File: config.mk
export PLATFORM = ihp-sg13g2
export DESIGN_NAME = bus_arbiter_rr
export DESIGN_NICKNAME = d
export VERILOG_FILES = /design/src/rtl/bus_arbiter_rr.sv
export SDC_FILE = /design/constraint.sdc
export NUM_CORES = 1
export LEC_CHECK = 0
export BUFFER_PORTS_ARGS = -buffer_cell sg13g2_buf_2
export CAP_MARGIN = 0
export CELL_PAD_IN_SITES_DETAIL_PLACEMENT = 0
export CELL_PAD_IN_SITES_GLOBAL_PLACEMENT = 1
export CORE_MARGIN = 20
export CORE_UTILIZATION = 32
export DETAILED_ROUTE_END_ITERATION = 12
export PLACE_DENSITY_LB_ADDON = 0.2
export SLEW_MARGIN = 40
export SYNTH_ARGS = -nofsm -noshare
export SYNTH_HDL_FRONTEND = slang
export SYNTH_SLANG_ARGS = --single-unit
File: constraint.sdc
create_clock -name clk -period 3 [get_ports clk]
set_clock_uncertainty 0.05 [all_clocks]
set_input_delay 0.6 -clock clk [delete_from_list [all_inputs] [get_ports clk]]
set_output_delay 0.6 -clock clk [all_outputs]
set_load 0.03 [all_outputs]
File: src/rtl/bus_arbiter_rr.sv
// Two-core round-robin bus arbiter with bounded hold time and a dead TURN cycle between owners.
// Memory-side address, data and rw follow the granted core combinationally and are zero when the bus is idle.
module bus_arbiter_rr #(
  parameter int unsigned MAX_HOLD = 16
) (
  input  logic       clk,
  input  logic       reset,
  input  logic       core0_request,
  input  logic       core1_request,
  output logic       core0_grant,
  output logic       core1_grant,
  input  logic [8:0] core0_address,
  input  logic [8:0] core1_address,
  input  logic       core0_rw,
  input  logic       core1_rw,
  input  logic [7:0] core0_data_in,
  input  logic [7:0] core1_data_in,
  output logic [7:0] core0_data_out,
  output logic [7:0] core1_data_out,
  output logic [8:0] RAM_address,
  output logic [7:0] RAM_data_in,
  input  logic [7:0] RAM_data_out,
  output logic       rw
);

  localparam int unsigned HOLD_W = 8;
  localparam logic [HOLD_W-1:0] MAX_HOLD_C = HOLD_W'(MAX_HOLD);

  typedef enum logic [1:0] {IDLE, GRANT0, GRANT1, TURN} state_t;

  state_t            r_state;
  logic              r_last_owner;
  logic [HOLD_W-1:0] r_hold_cnt;
  logic              r_grant0;
  logic              r_grant1;

  logic w_pick0;
  logic w_pick1;
  logic w_hold_max;

  // On contention the core that did not own the bus last wins.
  assign w_pick0    = core0_request & (~core1_request | r_last_owner);
  assign w_pick1    = core1_request & (~core0_request | ~r_last_owner);
  assign w_hold_max = (r_hold_cnt == MAX_HOLD_C);

  always_ff @(posedge clk) begin
    if (reset) begin
      r_state      <= IDLE;
      r_last_owner <= 1'b0;
      r_hold_cnt   <= '0;
      r_grant0     <= 1'b0;
      r_grant1     <= 1'b0;
    end else begin
      case (r_state)
        IDLE, TURN: begin
          if (w_pick0) begin
            r_state      <= GRANT0;
            r_last_owner <= 1'b0;
            r_hold_cnt   <= HOLD_W'(1);
            r_grant0     <= 1'b1;
            r_grant1     <= 1'b0;
          end else if (w_pick1) begin
            r_state      <= GRANT1;
            r_last_owner <= 1'b1;
            r_hold_cnt   <= HOLD_W'(1);
            r_grant0     <= 1'b0;
            r_grant1     <= 1'b1;
          end else begin
            r_state  <= IDLE;
            r_grant0 <= 1'b0;
            r_grant1 <= 1'b0;
          end
        end
        GRANT0: begin
          if (!core0_request || (w_hold_max && core1_request)) begin
            r_state  <= TURN;
            r_grant0 <= 1'b0;
          end else if (!w_hold_max) begin
            r_hold_cnt <= r_hold_cnt + HOLD_W'(1);
          end
        end
        GRANT1: begin
          if (!core1_request || (w_hold_max && core0_request)) begin
            r_state  <= TURN;
            r_grant1 <= 1'b0;
          end else if (!w_hold_max) begin
            r_hold_cnt <= r_hold_cnt + HOLD_W'(1);
          end
        end
        default: begin
          r_state  <= IDLE;
          r_grant0 <= 1'b0;
          r_grant1 <= 1'b0;
        end
      endcase
    end
  end

  assign core0_grant = r_grant0;
  assign core1_grant = r_grant1;

  // Bus mux: only the owner reaches memory; an idle bus drives zeros so no write can slip through.
  assign RAM_address = r_grant0 ? core0_address :
                       r_grant1 ? core1_address : 9'h000;
  assign RAM_data_in = r_grant0 ? core0_data_in :
                       r_grant1 ? core1_data_in : 8'h00;
  assign rw          = r_grant0 ? core0_rw :
                       r_grant1 ? core1_rw : 1'b0;

  assign core0_data_out = r_grant0 ? RAM_data_out : 8'h00;
  assign core1_data_out = r_grant1 ? RAM_data_out : 8'h00;

endmodule
[Word level (Yosys, flattened, before mapping)]
Index checks and enable logic that the tools add are counted.
Storage, ports and cells
  register bits after elaboration: 13
  bits of input ports: 48
  output and inout port bits: 36
Operators by class
  add/subtract/negate cells: 1
  eq/ne operators: 9
  muxes and demuxes: 28
  bitwise logic cells: 7
  reduce and logical (&&, ||, !) cells: 16
Operator list (number)
  8-bit two-way mux: 9
  8-bit case mux with 3 select lines: 1
  9-bit two-way mux: 2
  1-bit two-way mux: 9
  8-bit by 1-bit adder with 8-bit output, second input constant: 1
  8-bit by 5-bit == test with 1-bit output, second input constant: 1
  2-bit two-way mux: 4
  2-bit != test, second input constant: 4
  2-bit AND reduction: 4
  2-bit case mux with 3 select lines: 1
  2-bit nonzero test: 3
  2-bit == test, second input constant: 2
  1-bit case mux with 2 select lines: 2
  3-bit != test, second input constant: 1
  1-bit inverter: 3
  3-bit AND reduction: 1
  1-bit bitwise AND: 2
  2-bit by 1-bit == test with 1-bit output, second input constant: 1
  1-bit logical AND: 2
  1-bit logical NOT: 2
  2-bit logical NOT: 1
  1-bit logical OR: 2
  1-bit bitwise OR: 2
  2-bit OR reduction: 1

[Depth between registers and ports, before layout]
Gate-level depths: netlist (run 1).
  depth in word-level cells: 6
  depth in mapped cells: 6
  depth with buffers taken out: 5

[Least setup slack after synthesis (run 1)]
No wires, ideal clock.
  kind: reg-to-output
  from: register r_grant0, in the netlist core0_grant
  to: output RAM_address[5]
  arrival: 0.975 ns
  slack: 1.375 ns
  cell stages (with the launch flop): 7
  buffers on the path: 3
  cell sequence: dfrbpq_1 -> buf_1 -> nor2b_1 -> buf_1 -> buf_1 -> a22oi_1 -> inv_1
Between the ends
  cells in the longest elaborated chain, start to end: 1
RTL lines
  start, declared: RTL line 34  | logic r_grant0;
  start signal, assigned: RTL line 51  | r_grant0 <= 1'b0;
  start signal, assigned: RTL line 60  | r_grant0 <= 1'b1;
  start signal, assigned: RTL line 66  | r_grant0 <= 1'b0;
  9-bit two-way mux: RTL line 103  | assign RAM_address = r_grant0 ? core0_address :
  end, declared: RTL line 20  | output logic [8:0] RAM_address,
Every way passes these cells.

[Worst setup path after layout (run 1)]
  from: register r_grant1, in the netlist core1_grant
  to: output RAM_data_in[7]
Between the ends
  cells in the longest elaborated chain, start to end: 2
RTL lines
  start, declared: RTL line 35  | logic r_grant1;
  start signal, assigned: RTL line 52  | r_grant1 <= 1'b0;
  start signal, assigned: RTL line 61  | r_grant1 <= 1'b0;
  start signal, assigned: RTL line 67  | r_grant1 <= 1'b1;
  8-bit two-way mux: RTL line 106  | r_grant1 ? core1_data_in : 8'h00;
  8-bit two-way mux: RTL line 105  | assign RAM_data_in = r_grant0 ? core0_data_in :
  end, declared: RTL line 21  | output logic [7:0] RAM_data_in,
Every way passes these cells.

==> key figures, run 1 <==
Run status
  • Outcome: completed

Floorplanning
  • # Taps: 0
  • Overall die area: roughly 0.014 mm2
  • Die Span X: around 120 um
  • Initial Utilization: 0.3491
  • Site Rows: 19
  • Die Span Y: ~120 um
  • Boundary pin count: 84
  • Core area: approximately 0.0056 mm2

Clock network
  • Clock Tree Buf Depth: 2
  • H-tree depth: 1
  • Clock tree from TritonCTS: done
  • Clock Pin Slew Worst Setup and Hold Paths: around 50 ps
  • CTS resizes: 0
  • Num CTS Buffers: 3
  • Post-CTS Setup Inserts: 0
  • Cts hold-fix bufs: 0
  • Num Clock Sinks: 13
  • CTS Root Cell: buf_4
  • Clk Latency, worst-skew pair: between 150 and 200 ps

Setup path
  • Most used cell along the critical path: buf_1
  • Crit-path slowest cell: nor2b_1
  • Crit Path Class: reg2out
  • Critical-path maximum fanout: 8
  • Crit start category: flip-flop
  • Critical path arrival: 1250 ps
  • Crit path buffers/inverters: 4
  • Worst endpoint required time: between 2000 and 2500 ps
  • Crit-path leading delay family: buffers and inverters
  • Worst Setup End Kind: output pin
  • CP cell instances: nor2b_1 -> buf_1 -> buf_1 -> a22oi_1 -> inv_1 -> buf_2
  • FF-to-FF setup slack: between 1500 and 2000 ps
  • Delay of the slowest critical-path stage: around 240 ps

Synthesis
  • Post-synthesis xor/xnor area fraction: 0.02248
  • Post-synthesis sequential area ratio: 0.3288
  • Syn avg cell area: between 10 and 15 um2
  • Area share of and/or/nand/nor cells after synthesis: 0.2810
  • Unique masters post-synth: 25
  • Main flop type after synthesis: dfrbpq_1
  • Synthesized flop and latch total: 13
  • Gate Count Post-Synth: 159
  • Proportion of synthesized area in mux cells: 0
  • Cell area after synthesis: ~0.0019 mm2
  • Largest family of logic cells by synthesized area: simple AND/OR/NAND/NOR gates
  • Compound-gate portion of the synthesized area: 0.2460
  • Synth warn: 1

Drt
  • First-pass detailed-route iteration total: 4
  • Vias per cell: 5.305
  • DRC viols: 0
  • Vias post-DR: about 1400
  • 1st-iter DRT viols: a little over 40
  • Detailed-route wire length: 5.915 mm
  • ANT nets after route: 0
  • Drt wl/cell: approximately 23 um

Finish
  • # nets final: about 300
  • Ant diodes: 0
  • Area Overhead vs Synth: 45.41%
  • Fillers: about 340
  • Fin util: 0.5077
  • Post-route insts no fill: about 260
  • Final Instance Area: ~0.0028 mm2
  • Share of cells above drive strength 1: 0.3436

Pwr
  • Peak supply drop: around 1.3 mV
  • LEAKAGE: 185.7 nW
  • PwrDens: approximately 200 mW/mm2
  • Pwr Total: 552.7 uW

Timing
  • RSZ-0062 raised after global routing: false
  • Final setup viols: 0
  • Relative max-transition margin: 0.8632
  • Setup TNS: 0 ps
  • Slew Viols, Final: 0
  • Worst Tran Pin Value: 343.1 ps
  • Hold slack final: about 260 ps
  • Final Hold Viols: 0
  • Max Clock Freq: approximately 530 MHz
  • Final worst slack: 1103 ps
  • Pins over their fanout limit: 0
  • Final min period: roughly 1900 ps
  • Final period utilization: 0.6322

Global routing
  • Largest net degree at the start of global routing: 9
  • Gr ovfl total: 0
  • Initial antenna violation count: 0
  • First-pass GRT wire length: slightly below 9 mm
  • Gr usage total: 0.05574
  • Vias in the first global route: between 1000 and 1500

Placement
  • Post-DP Area: between 0.002 and 0.003 mm2
  • Post-Place Cells: between 200 and 300
  • GP Congestion: 0.6459
  • Pre-CTS setup slack: roughly 1300 ps
  • Input/output buffers: 83
  • Post-DP HPWL: approximately 5.2 mm

Job
  • Max Cap Viol: 0

Worst hold path
  • HP Class: reg2reg
[layer usage]
metal   up-vias  routed length, um  track usage
Metal1      729                  -            -
Metal3       10               2694      0.09371
Metal5        -                  0            0
Metal2      635               3166       0.1341
Metal4        0                 54            0
[path summary, 6_finish.rpt]
kind | depth (start not counted) | end | from
setup / recovery | 6 | RAM_data_in[7] | core1_grant
hold / removal | 2 | r_last_owner | r_last_owner
setup reg to reg | 5 | r_hold_cnt[6] | r_state[1]
hold reg to reg | 2 | r_last_owner | r_last_owner
[power by group]
part | switching (mW) | total, mW | internal [mW]
sequential | 0.0116 | 0.267 | 0.255
clock | 0.0387 | 0.0768 | 0.0380
combinational | 0.128 | 0.209 | 0.0805
[sequential cells by signal, indices dropped and copies added, names as in the netlist]
| signal | flops |
|---|---|
| core0_grant | 1 |
| r_last_owner | 1 |
| core1_grant | 1 |
| r_hold_cnt | 8 |
| r_state | 2 |
[synthesized netlist by cell type, drive strengths merged (2+ instances only)]
cell,count,share of area
buf,9,0.042
and2,17,0.080
nand2b,3,0.014
a21oi,14,0.066
nor2b,4,0.019
xnor2,3,0.022
nor4,3,0.022
a21o,2,0.013
inv,27,0.076
or2,6,0.029
nor3,4,0.019
o21ai,7,0.033
nor2,6,0.022
a221oi,3,0.022
a22oi,20,0.11
nand2,13,0.049
dfrbpq,13,0.33
[worst register-to-register path: stages, from the launching register on]
cell and delay [ps]:
dfrbpq_1 250, xnor2_1 230, nor2_1 160, a221oi_1 330, a21oi_1 130, or2_1 120
[cell families after synthesis]
logic type      Yosys count
xor+xnor                  3
other cells               1
compound gates           46
buf+inv                  36
simple gates             60
flops                    13
[final cells by class]
| cell class | instances | area, um2 | area share |
|---|---|---|---|
| multi-input combinational | 109 | 1065 | 0.3780 |
| timing repair buffer | 93 | 825.6 | 0.2930 |
| sequential | 13 | 636.9 | 0.2260 |
| inverter | 27 | 147.0 | 0.05216 |
| tie | 13 | 94.35 | 0.03348 |
| clock buffer | 3 | 43.55 | 0.01545 |
| clock inverter | 1 | 5.443 | 0.001932 |
[cells in the final DEF (no fill, tap or decap), types with 2 or more instances in the layout]
master    count
or2_1         5
a221oi_1      3
tiehi        13
buf_1        10
xnor2_1       3
dfrbpq_1     13
nor3_1        4
inv_1        28
o21ai_1       7
a21oi_1      14
nand2b_1      3
nand2_1      13
a22oi_1      20
and2_1       17
buf_4         3
buf_2        83
a21o_1        2
nor2b_1       4
nor2_1        6
nor4_1        2
(Power assumes the default switching activity.)
==> inputs of run 2 (changes only) <==
Settings changed: ABC_AREA set to 1, CORE_UTILIZATION 32 to 27.
Clock period 3 ns to 1.55 ns, I/O delays scaled along.
==> key figures, run 2 <==
Run status
  • Outcome: completed

Finish
  • Fillers: ~500
  • Largest registers: r_hold_cnt: 8 flops, r_state: 2 flops
  • Area Overhead vs Synth: 42.70%
  • Most common cell after layout, fill and taps aside: buf_2
  • Biggest register: r_hold_cnt
  • Most frequent cells in the layout: 83 x buf_2, 64 x nand2_1, 45 x inv_1
  • Max reg flops: 8
  • # nets final: around 360
  • Post-route insts no fill: between 300 and 400
  • Multi-input logic area: about 0.0011 mm2
  • Register area: roughly 640 um2
  • Ant diodes: 0
  • Share of cells above drive strength 1: 0.3192

Floorplanning
  • # Taps: 0
  • Boundary pin count: 84
  • Die Span X: about 130 um
  • Site Rows: 22
  • Core area: around 0.0073 mm2
  • Initial Utilization: 0.2874
  • Overall die area: roughly 0.016 mm2
  • Die Span Y: 128.2 um

Setup path
  • Crit Path Class: reg2out
  • Worst endpoint required time: 1190 ps
  • Crit start category: flip-flop
  • Reg2reg end: r_hold_cnt[3]
  • Worst Setup End Kind: output pin
  • Critical-path maximum fanout: 8
  • Critical path arrival: roughly 1000 ps
  • Worst-case reg-to-reg path depth: 10
  • FF-to-FF setup slack: approximately 330 ps
  • R2r startpoint: r_hold_cnt[4]

Synthesis
  • Post-synth top cells: 64 x nand2_1, 44 x inv_1, 21 x o21ai_1
  • Unique masters post-synth: 18
  • Post-synthesis sequential area ratio: 0.3034
  • Area share of the largest cell type after synthesis: 0.3034
  • Synth warn: 1
  • Main flop type after synthesis: dfrbpq_1
  • Largest family of logic cells by synthesized area: simple AND/OR/NAND/NOR gates
  • Compound-gate portion of the synthesized area: 0.1556
  • Top cells by area in the synthesized netlist: dfrbpq_1 30%, nand2_1 22%, inv_1 11%
  • Leading area contributor after synthesis: dfrbpq_1
  • Post-synthesis xor/xnor area fraction: 0
  • Most frequent cell after synthesis: nand2_1
  • Gate Count Post-Synth: between 200 and 250
  • Cell area after synthesis: between 0.002 and 0.0025 mm2
  • Area share of and/or/nand/nor cells after synthesis: 0.3820
  • Syn avg cell area: 10.14 um2
  • Proportion of synthesized area in mux cells: 0
  • Synthesized flop and latch total: 13

Clock network
  • Clk Latency, worst-skew pair: roughly 180 ps
  • Post-CTS Setup Inserts: 0
  • Num Clock Sinks: 13
  • Clock tree from TritonCTS: done
  • H-tree depth: 1
  • Clock Tree Buf Depth: 2
  • Num CTS Buffers: 3
  • Cts hold-fix bufs: 0
  • CTS resizes: 0
  • CTS Root Cell: buf_4
  • Clock Pin Slew Worst Setup and Hold Paths: about 50 ps

Worst hold path
  • Worst Hold End: r_hold_cnt[2]
  • Hold depth: 2
  • Hold Startpoint: r_hold_cnt[2]
  • HP Class: reg2reg

Pwr
  • Peak supply drop: 5.671 mV
  • LEAKAGE: 276.7 nW
  • PwrDens: between 300 and 400 mW/mm2
  • Pwr Total: approximately 990 uW

Global routing
  • Largest net degree at the start of global routing: 9
  • Initial antenna violation count: 0
  • First-pass GRT wire length: 9.014 mm
  • Vias in the first global route: 1380
  • Gr usage total: 0.04979
  • Gr ovfl total: 0

Drt
  • First-pass detailed-route iteration total: 4
  • ANT nets after route: 0
  • 1st-iter DRT viols: 38
  • Drt wl/cell: between 20 and 25 um
  • Vias per cell: between 4 and 5
  • Detailed-route wire length: 6.153 mm
  • DRC viols: 0
  • Vias post-DR: 1472

Job
  • Max Cap Viol: 0

Timing
  • Final min period: 1404 ps
  • Relative max-transition margin: 0.9014
  • Setup TNS: 0 ps
  • RSZ-0062 raised after global routing: false
  • Final setup viols: 0
  • Pins over their fanout limit: 0
  • Max Clock Freq: slightly above 700 MHz
  • Slew Viols, Final: 0
  • Final period utilization: 0.9056
  • Final Hold Viols: 0
  • Worst Tran Pin Value: between 200 and 250 ps

Placement
  • GP Congestion: between 0.4 and 0.5
  • Post-Place Cells: between 300 and 400
  • Post-DP HPWL: 5.348 mm
  • Input/output buffers: 83
run 2: cell types whose count changed after synthesis, sizes merged, moves of 3 or more:
cell	before	now
nor2	6	19
o21ai	7	21
xnor2	3	0
nor4	3	0
a221oi	3	0
nand3	1	6
and2	17	0
nand2	13	67
or2	6	0
inv	27	48
a22oi	20	0
run 2: critical path, stage by stage (launching register included):
cell      delay [ps]
dfrbpq_1         250
nand2b_1         180
buf_1            180
o21ai_1          120
buf_2            150
run 2: metrics by stage:
step | hold slack, ps | worst slack, ps | area (um2) | util
finish | 262.0 | 146.4 | 2996 | 0.4101
global route | 269.5 | 29.13 | 2996 | 0.4101
CTS | 268.5 | 103.1 | 2996 | 0.4101
detailed placement | 253.6 | 308.1 | 2947 | 0.4034
global placement | 247.8 | 310.5 | 2947 | 0.4034
floorplan | 219.6 | 114.1 | 2186 | -
run 2: metal layers:
layer | global-route usage | routed length [um] | vias up
Metal5 | 0 | 0 | -
Metal4 | 0 | 80 | 0
Metal3 | 0.07525 | 2640 | 22
Metal2 | 0.1307 | 3432 | 633
Metal1 | - | - | 817
run 2: worst max path at each step:
stage / startpoint / endpoint / slack (ps)
finish: core0_grant / RAM_address[4] / 150
global route: core0_grant / rw / 30
CTS: core0_grant / rw / 100
detailed placement: core0_grant / rw / 310
global placement: core0_grant / RAM_address[2] / 310
floorplan: core1_grant / RAM_address[5] / 110
run 2: layout make-up:
type                            instances  share of cell area
Inverter                               48             0.09207
Clock buffer                            3             0.01454
Tie cell                               13             0.03150
Clock inverter                          1            0.001817
Multi-Input combinational cell        138              0.3767
Sequential cell                        13              0.2126
Timing Repair Buffer                   91              0.2707
run 2: kinds of logic (layout without fill, tap and decap cells):
group / Yosys count / in the layout
AO/OA/AOI/OAI: 36 / 36
buffers and inverters: 55 / 143
flip-flops: 13 / 13
AND/OR/NAND/NOR: 102 / 102
other: 1 / 13
run 2: where the power goes:
| part | internal, mW | total [mW] | switching (mW) |
|---|---|---|---|
| clock network | 0.0735 | 0.150 | 0.0764 |
| logic | 0.122 | 0.347 | 0.224 |
| registers | 0.481 | 0.494 | 0.0135 |
| total | 0.676 | 0.991 | 0.314 |
==> inputs of run 3 (changes only) <==
Settings changed: CORE_MARGIN 20 to unset.
==> key figures, run 3 (same netlist as run 2, synthesis figures left out) <==
Drt
  • Detailed-route wire length: approximately 5.7 mm
  • Vias post-DR: between 1000 and 1500
  • Vias per cell: around 4.6
  • First-pass detailed-route iteration total: 4
  • DRC viols: 0
  • 1st-iter DRT viols: 43
  • ANT nets after route: 0
  • Drt wl/cell: approximately 19 um

Setup path
  • Crit start category: flip-flop
  • Worst Setup End Kind: output pin
  • Worst-case reg-to-reg path depth: 10
  • FF-to-FF setup slack: between 300 and 400 ps
  • Critical-path maximum fanout: 8
  • Crit Path Class: reg2out
  • Worst endpoint required time: 1190 ps
  • Critical path arrival: 1060 ps

Floorplanning
  • Die Span Y: 123.2 um
  • Site Rows: 22
  • Core area: roughly 0.0073 mm2
  • Boundary pin count: 84
  • Die Span X: approximately 120 um
  • Overall die area: about 0.015 mm2
  • Initial Utilization: 0.2874
  • # Taps: 0

Finish
  • Post-route insts no fill: just over 300
  • Share of cells above drive strength 1: 0.3192
  • # nets final: 356
  • Area Overhead vs Synth: 42.70%
  • Most common cell after layout, fill and taps aside: buf_2
  • Final Instance Area: 0.002996 mm2
  • Ant diodes: 0
  • Most frequent cells in the layout: 83 x buf_2, 64 x nand2_1, 45 x inv_1
  • Biggest register: r_hold_cnt
  • Fin util: 0.4101
  • Max reg flops: 8
  • Largest registers: r_hold_cnt: 8 flops, r_state: 2 flops

Placement
  • Post-DP Area: between 0.002 and 0.003 mm2
  • Post-Place Cells: a little over 300
  • Pre-CTS setup slack: about 330 ps
  • Post-DP HPWL: just under 5 mm
  • Input/output buffers: between 80 and 90
  • GP Congestion: about 0.56

Timing
  • Final setup viols: 0
  • Final period utilization: 0.9143
  • Final min period: roughly 1400 ps
  • Max Clock Freq: between 700 and 800 MHz
  • RSZ-0062 raised after global routing: false
  • Setup TNS: 0 ps
  • Slew Viols, Final: 0
  • Hold slack final: 238.2 ps
  • Worst Tran Pin Value: approximately 270 ps
  • Relative max-transition margin: 0.8924
  • Pins over their fanout limit: 0
  • Final worst slack: between 100 and 150 ps
  • Final Hold Viols: 0

Global routing
  • First-pass GRT wire length: approximately 9.0 mm
  • Vias in the first global route: approximately 1400
  • Initial antenna violation count: 0
  • Gr usage total: 0.05079
  • Gr ovfl total: 0
  • Largest net degree at the start of global routing: 9

Clock network
  • Clock Tree Buf Depth: 2
  • Num CTS Buffers: 3
  • H-tree depth: 1
  • CTS resizes: 0
  • Clock tree from TritonCTS: done
  • Clk Latency, worst-skew pair: 180 ps
  • Num Clock Sinks: 13
  • CTS Root Cell: buf_4
  • Post-CTS Setup Inserts: 0
  • Clock Pin Slew Worst Setup and Hold Paths: 50 ps
  • Cts hold-fix bufs: 0

Job
  • Max Cap Viol: 0

Pwr
  • Pwr Total: slightly below 1 mW
  • Peak supply drop: around 4.9 mV
  • LEAKAGE: 276.7 nW
  • PwrDens: 329.7 mW/mm2

Worst hold path
  • HP Class: in2reg
  • Hold depth: 2

Run status
  • Outcome: completed
## run 3: cell counts in the layout (fill, tap and decap cells not counted)
No cell type changed its count.
## run 3: area by class of cell
cell class	count	area, um2
fillers	507	4309
multi-input cells	138	1129
repair buffers	91	811.0
flip-flops and latches	13	636.9
inverters	48	275.8
tie cells	13	94.35
clock buffers	3	43.55
clock inverters	1	5.443
## run 3: where the power goes
group          internal [mW]  switching (mW)  total (mW)
Combinational          0.122           0.221       0.343
Sequential             0.481          0.0127       0.493
Clock                 0.0735          0.0775       0.151
## run 3: layer usage
| layer | vias to the layer above | global-route usage | wire length, um |
|---|---|---|---|
| Metal1 | 815 | - | - |
| Metal2 | 594 | 0.1339 | 3336 |
| Metal3 | 8 | 0.07664 | 2347 |
| Metal4 | 0 | 0 | 53 |
| Metal5 | - | 0 | 0 |
## run 3: critical path, cell delays in order, from the launching register on
cell	delay, ps
dfrbpq_1	260
buf_1	170
buf_1	180
nand2_1	80
o21ai_1	50
buf_2	140
## run 3: path summary, 6_finish.rpt
check                                      to          start
worst max register to register  r_hold_cnt[1]  r_hold_cnt[4]
worst min register to register  r_hold_cnt[2]  r_hold_cnt[2]
worst min-delay path              core0_grant          reset
worst max-delay path                       rw    core0_grant
